==> config.mk <==
export PLATFORM = asap7
export DESIGN_NAME = regfile_multiport
export DESIGN_NICKNAME = d
export VERILOG_FILES = /design/src/rtl/regfile_pkg.sv /design/src/rtl/regfile_clear_fsm.sv /design/src/rtl/regfile_multiport.sv
export SDC_FILE = /design/constraint.sdc
export NUM_CORES = 1
export LEC_CHECK = 0
export BUFFER_PORTS_ARGS = -buffer_cell BUFx2_ASAP7_75t_R
export CORE_UTILIZATION = 50
export CORNER = BC
export DETAILED_ROUTE_END_ITERATION = 6
export PLACE_DENSITY_LB_ADDON = 0.3
export SKIP_CTS_REPAIR_TIMING = 1
export SLEW_MARGIN = 20
export SYNTH_ARGS = -nofsm -noshare
export SYNTH_HDL_FRONTEND = slang
export SYNTH_SLANG_ARGS = --single-unit
==> constraint.sdc <==
# times in ps, capacitances in fF
create_clock -name clk -period 292 [get_ports clk]
set_input_delay 14.6 -clock clk [delete_from_list [all_inputs] [get_ports clk]]
set_output_delay 14.6 -clock clk [all_outputs]
set_load 3 [all_outputs]
==> src/rtl/regfile_pkg.sv <==
// Shared types and default sizes for the multi-port register file.
package regfile_pkg;

  typedef enum logic [1:0] {ST_IDLE, ST_CLEAR, ST_DONE} clr_state_t;

  localparam int unsigned RF_DATA_W = 8;
  localparam int unsigned RF_ADDR_W = 3;
  localparam int unsigned RF_NUM_RD = 2;

endpackage

==> src/rtl/regfile_clear_fsm.sv <==
// Clear sequencer: sweeps every register address to zero once per request,
// then raises a one-cycle done pulse.
module regfile_clear_fsm
  import regfile_pkg::*;
#(
  parameter int unsigned ADDR_W = RF_ADDR_W
) (
  input  logic              i_clk,
  input  logic              i_rst_n,
  input  logic              i_clr_req,
  output logic              o_busy,
  output logic              o_clr_done,
  output logic              o_sweep_we,
  output logic [ADDR_W-1:0] o_sweep_addr
);

  clr_state_t        r_state, w_state_next;
  logic [ADDR_W-1:0] r_ptr, w_ptr_next;

  always_ff @(posedge i_clk or negedge i_rst_n) begin
    if (!i_rst_n) begin
      r_state <= ST_IDLE;
      r_ptr   <= '0;
    end else begin
      r_state <= w_state_next;
      r_ptr   <= w_ptr_next;
    end
  end

  always_comb begin
    w_state_next = r_state;
    w_ptr_next   = r_ptr;
    unique case (r_state)
      ST_IDLE: begin
        if (i_clr_req) begin
          w_state_next = ST_CLEAR;
          w_ptr_next   = '0;
        end
      end
      ST_CLEAR: begin
        // Pointer parks on the last address rather than wrapping.
        if (r_ptr == {ADDR_W{1'b1}}) begin
          w_state_next = ST_DONE;
        end else begin
          w_ptr_next = r_ptr + 1'b1;
        end
      end
      ST_DONE: w_state_next = ST_IDLE;
      default: w_state_next = ST_IDLE;
    endcase
  end

  assign o_busy       = (r_state == ST_CLEAR);
  assign o_clr_done   = (r_state == ST_DONE);
  assign o_sweep_we   = o_busy;
  assign o_sweep_addr = r_ptr;

endmodule

==> src/rtl/regfile_multiport.sv <==
// Register file: one write port, NUM_RD combinational read ports with write bypass,
// and a hardware clear sweep. Define REGFILE_ZERO_REG_EN to hardwire address 0 to zero.
module regfile_multiport
  import regfile_pkg::*;
#(
  parameter int unsigned DATA_W = RF_DATA_W,
  parameter int unsigned ADDR_W = RF_ADDR_W,
  parameter int unsigned NUM_RD = RF_NUM_RD
) (
  input  logic                     clk,
  input  logic                     rst_n,
  input  logic                     we,
  input  logic [ADDR_W-1:0]        wa,
  input  logic [DATA_W-1:0]        wd,
  input  logic [NUM_RD*ADDR_W-1:0] ra,
  output logic [NUM_RD*DATA_W-1:0] rd,
  input  logic                     clr_req,
  output logic                     busy,
  output logic                     clr_done
);

  localparam int unsigned DEPTH = 2 ** ADDR_W;

  logic [DATA_W-1:0] r_mem [DEPTH];
  logic              w_sweep_we;
  logic [ADDR_W-1:0] w_sweep_addr;
  logic              w_wr_en;

  regfile_clear_fsm #(
    .ADDR_W (ADDR_W)
  ) u_clear_fsm (
    .i_clk        (clk),
    .i_rst_n      (rst_n),
    .i_clr_req    (clr_req),
    .o_busy       (busy),
    .o_clr_done   (clr_done),
    .o_sweep_we   (w_sweep_we),
    .o_sweep_addr (w_sweep_addr)
  );

`ifdef REGFILE_ZERO_REG_EN
  assign w_wr_en = we && !busy && (wa != '0);
`else
  assign w_wr_en = we && !busy;
`endif

  // Sweep and user writes are exclusive: user writes are blocked while busy.
  always_ff @(posedge clk or negedge rst_n) begin
    if (!rst_n) begin
      r_mem <= '{default: '0};
    end else if (w_sweep_we) begin
      r_mem[w_sweep_addr] <= '0;
    end else if (w_wr_en) begin
      r_mem[wa] <= wd;
    end
  end

  for (genvar k = 0; k < NUM_RD; k++) begin : g_rd
    logic [ADDR_W-1:0] w_ra;
    logic [DATA_W-1:0] w_rd;

    assign w_ra = ra[k*ADDR_W +: ADDR_W];
    assign w_rd = (w_wr_en && (wa == w_ra)) ? wd : r_mem[w_ra];

`ifdef REGFILE_ZERO_REG_EN
    assign rd[k*DATA_W +: DATA_W] = (w_ra == '0) ? '0 : w_rd;
`else
    assign rd[k*DATA_W +: DATA_W] = w_rd;
`endif
  end

endmodule

After elaboration in Yosys (flattened, before gate mapping)
Index checks and enable logic that the tools add are counted.
- register bits after elaboration: 69
- input bits: 21
- bitwise gates (word level): 6
- add/subtract/negate cells: 1
- reduce and logical (&&, ||, !) cells: 11
- mux-type cells: 21
- magnitude comparators: 6
- eq/ne operators: 8
- operator list (cell ; number):
    $mux W64 ; 2
    $and A64 B64 Y64 ; 1
    $bwmux W64 ; 1
    $mux W8 ; 8
    $not A64 Y64 ; 1
    $bmux W8 S3 ; 2
    $demux W8 S3 ; 2
    $ge A4 B4 Y1 const B ; 4
    $not A3 Y4 ; 4
    $lt A4 B1 Y1 const B ; 2
    $eq A3 B3 Y1 ; 2
    $mux W3 ; 2
    $pmux W3 S2 ; 1
    $logic_and A1 B1 Y1 ; 5
    $mux W2 ; 2
    $ne A2 B2 Y1 const B ; 2
    $pmux W2 S2 ; 1
    $reduce_bool A2 Y1 ; 2
    $add A3 B1 Y3 const B ; 1
    $eq A3 B3 Y1 const B ; 1
    $reduce_and A3 Y1 ; 1
    $eq A2 B1 Y1 const B ; 1
    $eq A2 B2 Y1 const B ; 1
    $logic_not A2 Y1 ; 1
    other kinds (3) ; 3

Longest topological paths before layout
Gate-level depths: netlist of the first run.
- word-level depth: 8
- gate-level depth with buffers: 6

Cells and area by module
A second synthesis of the first run with hierarchy kept.
- cells, all modules: 491
- area total of the unflattened synthesis: 70.436 um^2
- modules (own cells, without submodules) (module ; area an instance (um^2) ; instances ; cells an instance):
    regfile_multiport ; 66.368 ; 1 ; 461
    regfile_clear_fsm ; 4.068 ; 1 ; 30

Worst setup path after synthesis of the first run
OpenSTA, ideal clock, no wires.
- kind: reg2out
- from: register u_clear_fsm.r_state[0]
- to: output port rd[0]
- slack: 123.1 ps
- data arrival time: 154.3 ps
- buffers on the path: 2
- stages on the path, launching flop included: 6
- cells stage by stage: DFFASRHQNx1 -> BUFx2 -> OA211x2 -> BUFx3 -> NAND2x2 -> AO31x2
- cells in the longest elaborated chain, start to end: 5
- RTL lines (item ; line ; source):
    from (decl) ; regfile_clear_fsm.sv:17 ; clr_state_t r_state, w_state_next;
    from (signal assigned) ; regfile_clear_fsm.sv:25 ; r_state <= w_state_next;
    $eq A2 B1 Y1 ; regfile_clear_fsm.sv:53 ; assign o_busy = (r_state == ST_CLEAR);
    $logic_not A1 Y1 ; regfile_multiport.sv:44 ; assign w_wr_en = we && !busy;
    $logic_and A1 B1 Y1 ; regfile_multiport.sv:44 ;
    $logic_and A1 B1 Y1 ; regfile_multiport.sv:63 ; assign w_rd = (w_wr_en && (wa == w_ra)) ? wd : r_mem[w_ra];
    $mux W8 ; regfile_multiport.sv:63 ;
    to (decl) ; regfile_multiport.sv:16 ; output logic [NUM_RD*DATA_W-1:0] rd,
No other way between the ends.

Worst setup path in the final report of the first run
- from: register u_clear_fsm.r_state[1]
- to: output port rd[15]
Same word-level chain as after synthesis.

==> metrics.txt, run 1 <==
Synth warnings 1; Fin. Hold Viols 0; routed len/inst 2.45 µm; Fill cells ~710; Initial Utilization 0.517; total CTS buffers 9; Clock Latency Late Sink 47 ps; share of layout cells above drive strength 1 0.302; DP Area 73.9 µm²; Rows 42; Critical Path Fanout Max 10; Syn Inst Count slightly below 500; P&R area growth vs syn 14.0%; DP HPWL 1.17 mm; clk sinks 69; Tightest Pin Transition 121 ps; Critical Path RT 277 ps; top cells by area, synth DFFASRHQNx1 38%, AO22x1 12%, OA211x2 12%, NAND2x1 8.7%, AO31x2 5.5%; Cell Area, Synth approximately 70 µm²; Slowest Stage Delay on Critical Path 56 ps; Commonest cells post-synth 77 x INVx1, 70 x OA211x2, 69 x DFFASRHQNx1, 68 x NAND2x1, 64 x AO22x1; Iter 0 DRT Violations 162; synthesized area per cell approximately 0.14 µm²; Worst VDD drop 0.00674 V; largest net degree at the start of global routing 49; f_max 3810 MHz; Clock Skews roughly 2.5 ps; gpl congestion 0.631; first-pass GRT wire length around 2.5 mm; Tightest Hold Check Type in -> reg; # port buffers 38; Power Density about 23,000 nW/µm²; Final Setup Violations 0; Buf/Inv on CP 2; Vias/cell between 7 and 8; Slew Viols, Final 0; ANT nets after route 0; most frequent cell after synthesis INVx1; Die W 13.7 µm; multi-input logic area 35.7 µm²; Yosys reg bits 69; Diodes inserted 0; I/O pin total 39; Leak 37.9 nW; CP Capture Type output port; area fraction of the dominant cell type after synthesis 0.384; die span in y 13.7 µm; H-tree Lvls 3; drt first pass iters 4; predominant post-synthesis flop cell DFFASRHQNx1; clk slew on worst S/H paths around 16 ps; Synth cell types 30; critical-path cell list INVx1, OA211x2, NAND2x2, AO31x2, BUFx2; DR vias 5,399; CP delay by family, top compound AO/OA/AOI/OAI gates; Setup TNS Final 0 ps; number of global-route vias before repair ~4,700; final period utilization 0.899; Die Area 187 µm²; Seq/Total Area, Yosys 0.384; post-route minimum period 263 ps; Maximum Capacitance Violations 0; Synth async-reset ratio 1.00; Synth area leader DFFASRHQNx1; core area 132 µm²; Final Routed Wirelength roughly 1.7 mm; CTS max path bufs 2; number of nets in the layout 619; critical path class reg -> out; RSZ-0062 raised after global routing false; outcome complete, no violations; CTS tree done; gr usage total 0.114; Storage cell area 26.2 µm²; design area 77.7 µm²; CP arrival 248 ps; total grt overflow 0; slew margin rel. 0.621; startpoint types flop; DRC violations left 0; Clock Root Buffer BUFx4; CP max-delay cell DFFASRHQNx1
[cell usage in the layout (no fill, tap or decap)]
cell / count
INVx1: 77
OA211x2: 70
DFFASRHQNx1: 69
TIEHIx1: 69
NAND2x1: 68
AO22x1: 64
BUFx2: 52
OR3x1: 35
AND3x1: 17
AO31x2: 16
BUFx4: 9
NOR2x1: 7
BUFx3: 7
OA21x2: 6
BUFx12: 5
XNOR2x2: 4
AO21x1: 4
OR5x1: 3
AND2x2: 2
XNOR2x1: 2
NAND2x2: 2
OR4x1: 2
NOR2x2: 2
AOI21x1: 2
BUFx8: 2
AND2x6: 1
OA22x2: 1
OR2x2: 1
OA33x2: 1
AND5x1: 1
AND4x1: 1
BUFx6f: 1
[cell type report]
type / count / share of cell area
clock buffer: 16 / 0.0314
inverter: 77 / 0.0434
multi-input combinational: 312 / 0.459
sequential: 69 / 0.337
tap: 84 / 0.0315
tie: 69 / 0.0389
timing repair buffer: 60 / 0.0586
[worst min-delay path, stage by stage]
cell    delay, ps
BUFx2          10
BUFx2          20
AO22x1         19
[per-layer routing]
metal | wire [µm] | vias up | part of all wire | global-route usage
M7 | 0 | - | 0 | 0
M6 | 4 | 2 | 0.0024 | 0
M5 | 64 | 4 | 0.038 | 0.0448
M4 | 216 | 46 | 0.13 | 0.0324
M3 | 831 | 410 | 0.49 | 0.226
M2 | 566 | 3040 | 0.34 | 0.258
M1 | - | 1897 | - | -
[final timing paths]
kind / start / endpoint / slack, ps / cells past startpoint
worst max-delay path: u_clear_fsm.r_state[1]$_DFFE_PN0P_ / rd[15] / 29 / 5
worst min-delay path: wd[4] / r_mem[4]$_DFFE_PN0P_ / 4 / 3
worst max register to register: u_clear_fsm.r_state[0]$_DFFE_PN0P_ / r_mem[54]$_DFFE_PN0P_ / 82 / 4
worst min register to register: r_mem[63]$_DFFE_PN0P_ / r_mem[63]$_DFFE_PN0P_ / 49 / 2
max in group asynchronous: rst_n / r_mem[18]$_DFFE_PN0P_ / 243 / 4
min in group asynchronous: rst_n / u_clear_fsm.o_sweep_addr[1]$_DFFE_PN0P_ / 9 / 4
[cells by family after synthesis]
logic type	share of synthesized area
flops	0.384
simple gates	0.189
xor+xnor	0.0146
buf+inv	0.0914
other cells	0.000642
compound gates	0.320
[power breakdown]
part | internal (mW) | switching [mW]
Clock | 0.218 | 0.130
Combinational | 0.360 | 0.381
Sequential | 0.560 | 0.147
Total | 1.14 | 0.657
[state kept, by name, summed over array words and instances (netlist names)]
register,count
r_mem,64
u_clear_fsm.o_sweep_addr,3
u_clear_fsm.r_state,2
[metrics by stage]
stage               utilization  power, mW  std cells  hold WS, ps  worst slack [ps]
detailed placement        0.562       1.43        654         25.7              63.9
CTS                       0.580       1.78        670        -26.2              10.5
finish                    0.590       1.80        687         3.86              29.4
global placement          0.562       1.42        654         25.8              70.1
global route              0.590       1.85        687         1.93              20.7
floorplan                     -       1.32        556        -2.30               123
Note: power is estimated with default switching activity, not from simulation.
==> run 2, diff against run 1 <==
--- a/config.mk
+++ b/config.mk
@@ -6,10 +6,13 @@
 export NUM_CORES = 1
 export LEC_CHECK = 0
 export BUFFER_PORTS_ARGS = -buffer_cell BUFx2_ASAP7_75t_R
+export CELL_PAD_IN_SITES_DETAIL_PLACEMENT = 1
+export CELL_PAD_IN_SITES_GLOBAL_PLACEMENT = 1
 export CORE_UTILIZATION = 50
 export CORNER = BC
 export DETAILED_ROUTE_END_ITERATION = 6
 export PLACE_DENSITY_LB_ADDON = 0.3
+export SETUP_SLACK_MARGIN = 2.0
 export SKIP_CTS_REPAIR_TIMING = 1
 export SLEW_MARGIN = 20
 export SYNTH_ARGS = -nofsm -noshare
==> run 2 against run 1 <==
- the run now ends with negative hold slack unresolved
- register-to-register slack got worse by 5 ps
- sequential share of layout area up 0.36 points
- final cell count shrank 0.87%
- critical path depth did not move
==> metrics.txt, run 2 (same netlist as run 1, synthesis figures left out) <==
drt first pass iters 4 (unchanged); WL M2 605 µm (+6.9%); total CTS buffers 9 (unchanged); reg-to-reg endpoint r_mem[55]$_DFFE_PN0P_; clk sinks 69 (unchanged); max FFs per register 64 (unchanged); Detail Route M4 WL 241 µm (+12%); outcome finished, violations left; clk slew on worst S/H paths 17 ps (about the same); Slew Viols, Final 0 (unchanged); Leak 37.0 nW (-2.4%); die span in y 13.7 µm (unchanged); Critical Path Fanout Max 11 (+1); # port buffers 38 (unchanged); Worst setup startpoint u_clear_fsm.r_state[1]$_DFFE_PN0P_; Clock Root Buffer BUFx4; DRC violations left 0 (unchanged); Final Routed Wirelength 1.79 mm (+6.1%); Final Setup Violations 0 (unchanged); gpl congestion 0.555 (-12%); failing checks negative hold slack; Tightest Pin Transition 177 ps (+56.2 ps); commonest cells after routing, fill and taps aside 77 x INVx1, 70 x OA211x2, 69 x DFFASRHQNx1, 69 x TIEHIx1, 68 x NAND2x1; Power Density 22,400 nW/µm² (-3.3%); number of global-route vias before repair 4,772 (+2.1%); Clock Latency Late Sink 47 ps (about the same); Reg with most FFs r_mem; post-route minimum period 280 ps (+17.6 ps); routed len/inst 2.62 µm (+7.0%); switch share 0.380 (+0.0142); M3 wire len 904 µm (+8.8%); clock group share of total power 0.159 (-0.035); CP max-delay cell DFFASRHQNx1; critical path class reg -> out; Iter 0 DRT Violations 181 (+12%); commonest non-fill, non-tap cell in the layout INVx1; first-pass GRT wire length 2.68 mm (+5.6%); f_max 3570 MHz (-6.3%); crit path capture rd[12]; gr usage total 0.120 (+0.00564); critical path depth 5 (unchanged); Slowest Stage Delay on Critical Path 68 ps (+12 ps); DP HPWL 1.24 mm (+5.9%); Clock Skews 3.29 ps (+0.763 ps); Critical Path RT 277 ps (about the same); CTS tree done; CTS max path bufs 2 (unchanged); internal power 1.07 mW (-6.4%); CP Capture Type output port; CP arrival 266 ps (+18 ps); FF-to-FF path depth 4 (unchanged); ANT nets after route 0 (unchanged); DP Area 74.2 µm² (+0.35%); highest metal used M5; Vias/cell 7.83 (-0.41%); Fin. Hold Viols 7 (+7); Buf/Inv on CP 2 (unchanged); Setup TNS Final 0 ps (unchanged); Worst R2R Start u_clear_fsm.r_state[0]$_DFFE_PN0P_; Rows 42 (unchanged); largest net degree at the start of global routing 70 (+43%); Storage cell area 26.2 µm² (unchanged); FF-to-FF setup slack 77 ps (-5 ps); I/O pin total 39 (unchanged); startpoint types flop; hold_ws -3.18 ps (-7.04 ps); slew margin rel. 0.446 (-0.176); Layout Cells excl Fill 681 (-0.87%); Die W 13.7 µm (unchanged); Worst VDD drop 0.00668 V (-0.84%); Maximum Capacitance Violations 0 (unchanged); critical-path cell list INVx1, OA211x2, NAND2x2, AO31x2, BUFx2; placed cell count 655 (+0.15%); Die Area 187 µm² (unchanged); core area 132 µm² (unchanged); Logic pwr share 0.427 (+0.014); Tightest Hold Check Type in -> async; share of layout cells above drive strength 1 0.295 (-0.00702); Initial Utilization 0.517 (unchanged); RSZ-0062 raised after global routing false; CP delay by family, top flip-flops; multi-input logic area 35.7 µm² (unchanged); total grt overflow 0 (unchanged); P&R area growth vs syn 12.8%; Psw 0.654 mW (-0.57%); Seq pwr share 0.414 (+0.021); number of nets in the layout 615 (-0.65%); Fill cells 969 (+36%); design area 76.8 µm² (-1.1%); final period utilization 0.960 (+0.0603); Diodes inserted 0 (unchanged); DR vias 5,330 (-1.3%); H-tree Lvls 3 (unchanged)
## run 2: power by group through the flow
stage | Combinational, mW | Sequential (mW) | Clock, mW
3_5_place_dp | 0.721 | 0.721 | 0
5_1_grt | 0.768 | 0.722 | 0.285
2_1_floorplan | 0.638 | 0.686 | 0
6_report | 0.734 | 0.712 | 0.273
3_3_place_gp | 0.709 | 0.715 | 0
4_1_cts | 0.725 | 0.712 | 0.274
## run 2: cell type report
| cell class | instances | share of cell area |
|---|---|---|
| multi-input cells | 312 | 0.464 |
| flip-flops and latches | 69 | 0.340 |
| repair buffers | 56 | 0.0573 |
| inverters | 77 | 0.0438 |
| tie cells | 69 | 0.0393 |
| well taps | 84 | 0.0319 |
| clock buffers | 14 | 0.0230 |
## run 2: per-layer routing
layer | vias up | GRT usage
M1 | 1886 | -
M2 | 2985 | 0.282
M3 | 426 | 0.248
M4 | 33 | 0.0307
M5 | 0 | 0.0232
M6 | 0 | 0
M7 | - | 0
## run 2: worst min path at each step
stage / startpoint / to / slack (ps)
6_report: rst_n / r_mem[34]$_DFFE_PN0P_ / -3
2_1_floorplan: rst_n / r_mem[0]$_DFFE_PN0P_ / -2
4_1_cts: rst_n / r_mem[50]$_DFFE_PN0P_ / -15
5_1_grt: clr_req / u_clear_fsm.o_sweep_addr[2]$_DFFE_PN0P_ / 0.2
3_3_place_gp: rst_n / r_mem[50]$_DFFE_PN0P_ / 37
3_5_place_dp: rst_n / r_mem[50]$_DFFE_PN0P_ / 36
## run 2: worst reg2reg max path, delay by kind of cell, from the launching register on
| kind | cells | stage delay (ps) |
|---|---|---|
| DFF | 1 | 68 |
| AOI/OAI and AO/OA | 3 | 108 |
| buffers and inverters | 1 | 35 |
## run 2: through the flow
step            util  hold slack (ps)  total power [mW]  setup WS (ps)
2_1_floorplan      -            -2.30              1.32            123
3_3_place_gp   0.564             37.1              1.42           70.2
3_5_place_dp   0.564             35.8              1.44           63.8
6_report       0.584            -3.18              1.72           11.8
4_1_cts        0.577            -15.3              1.71           13.8
5_1_grt        0.584            0.174              1.77           2.25
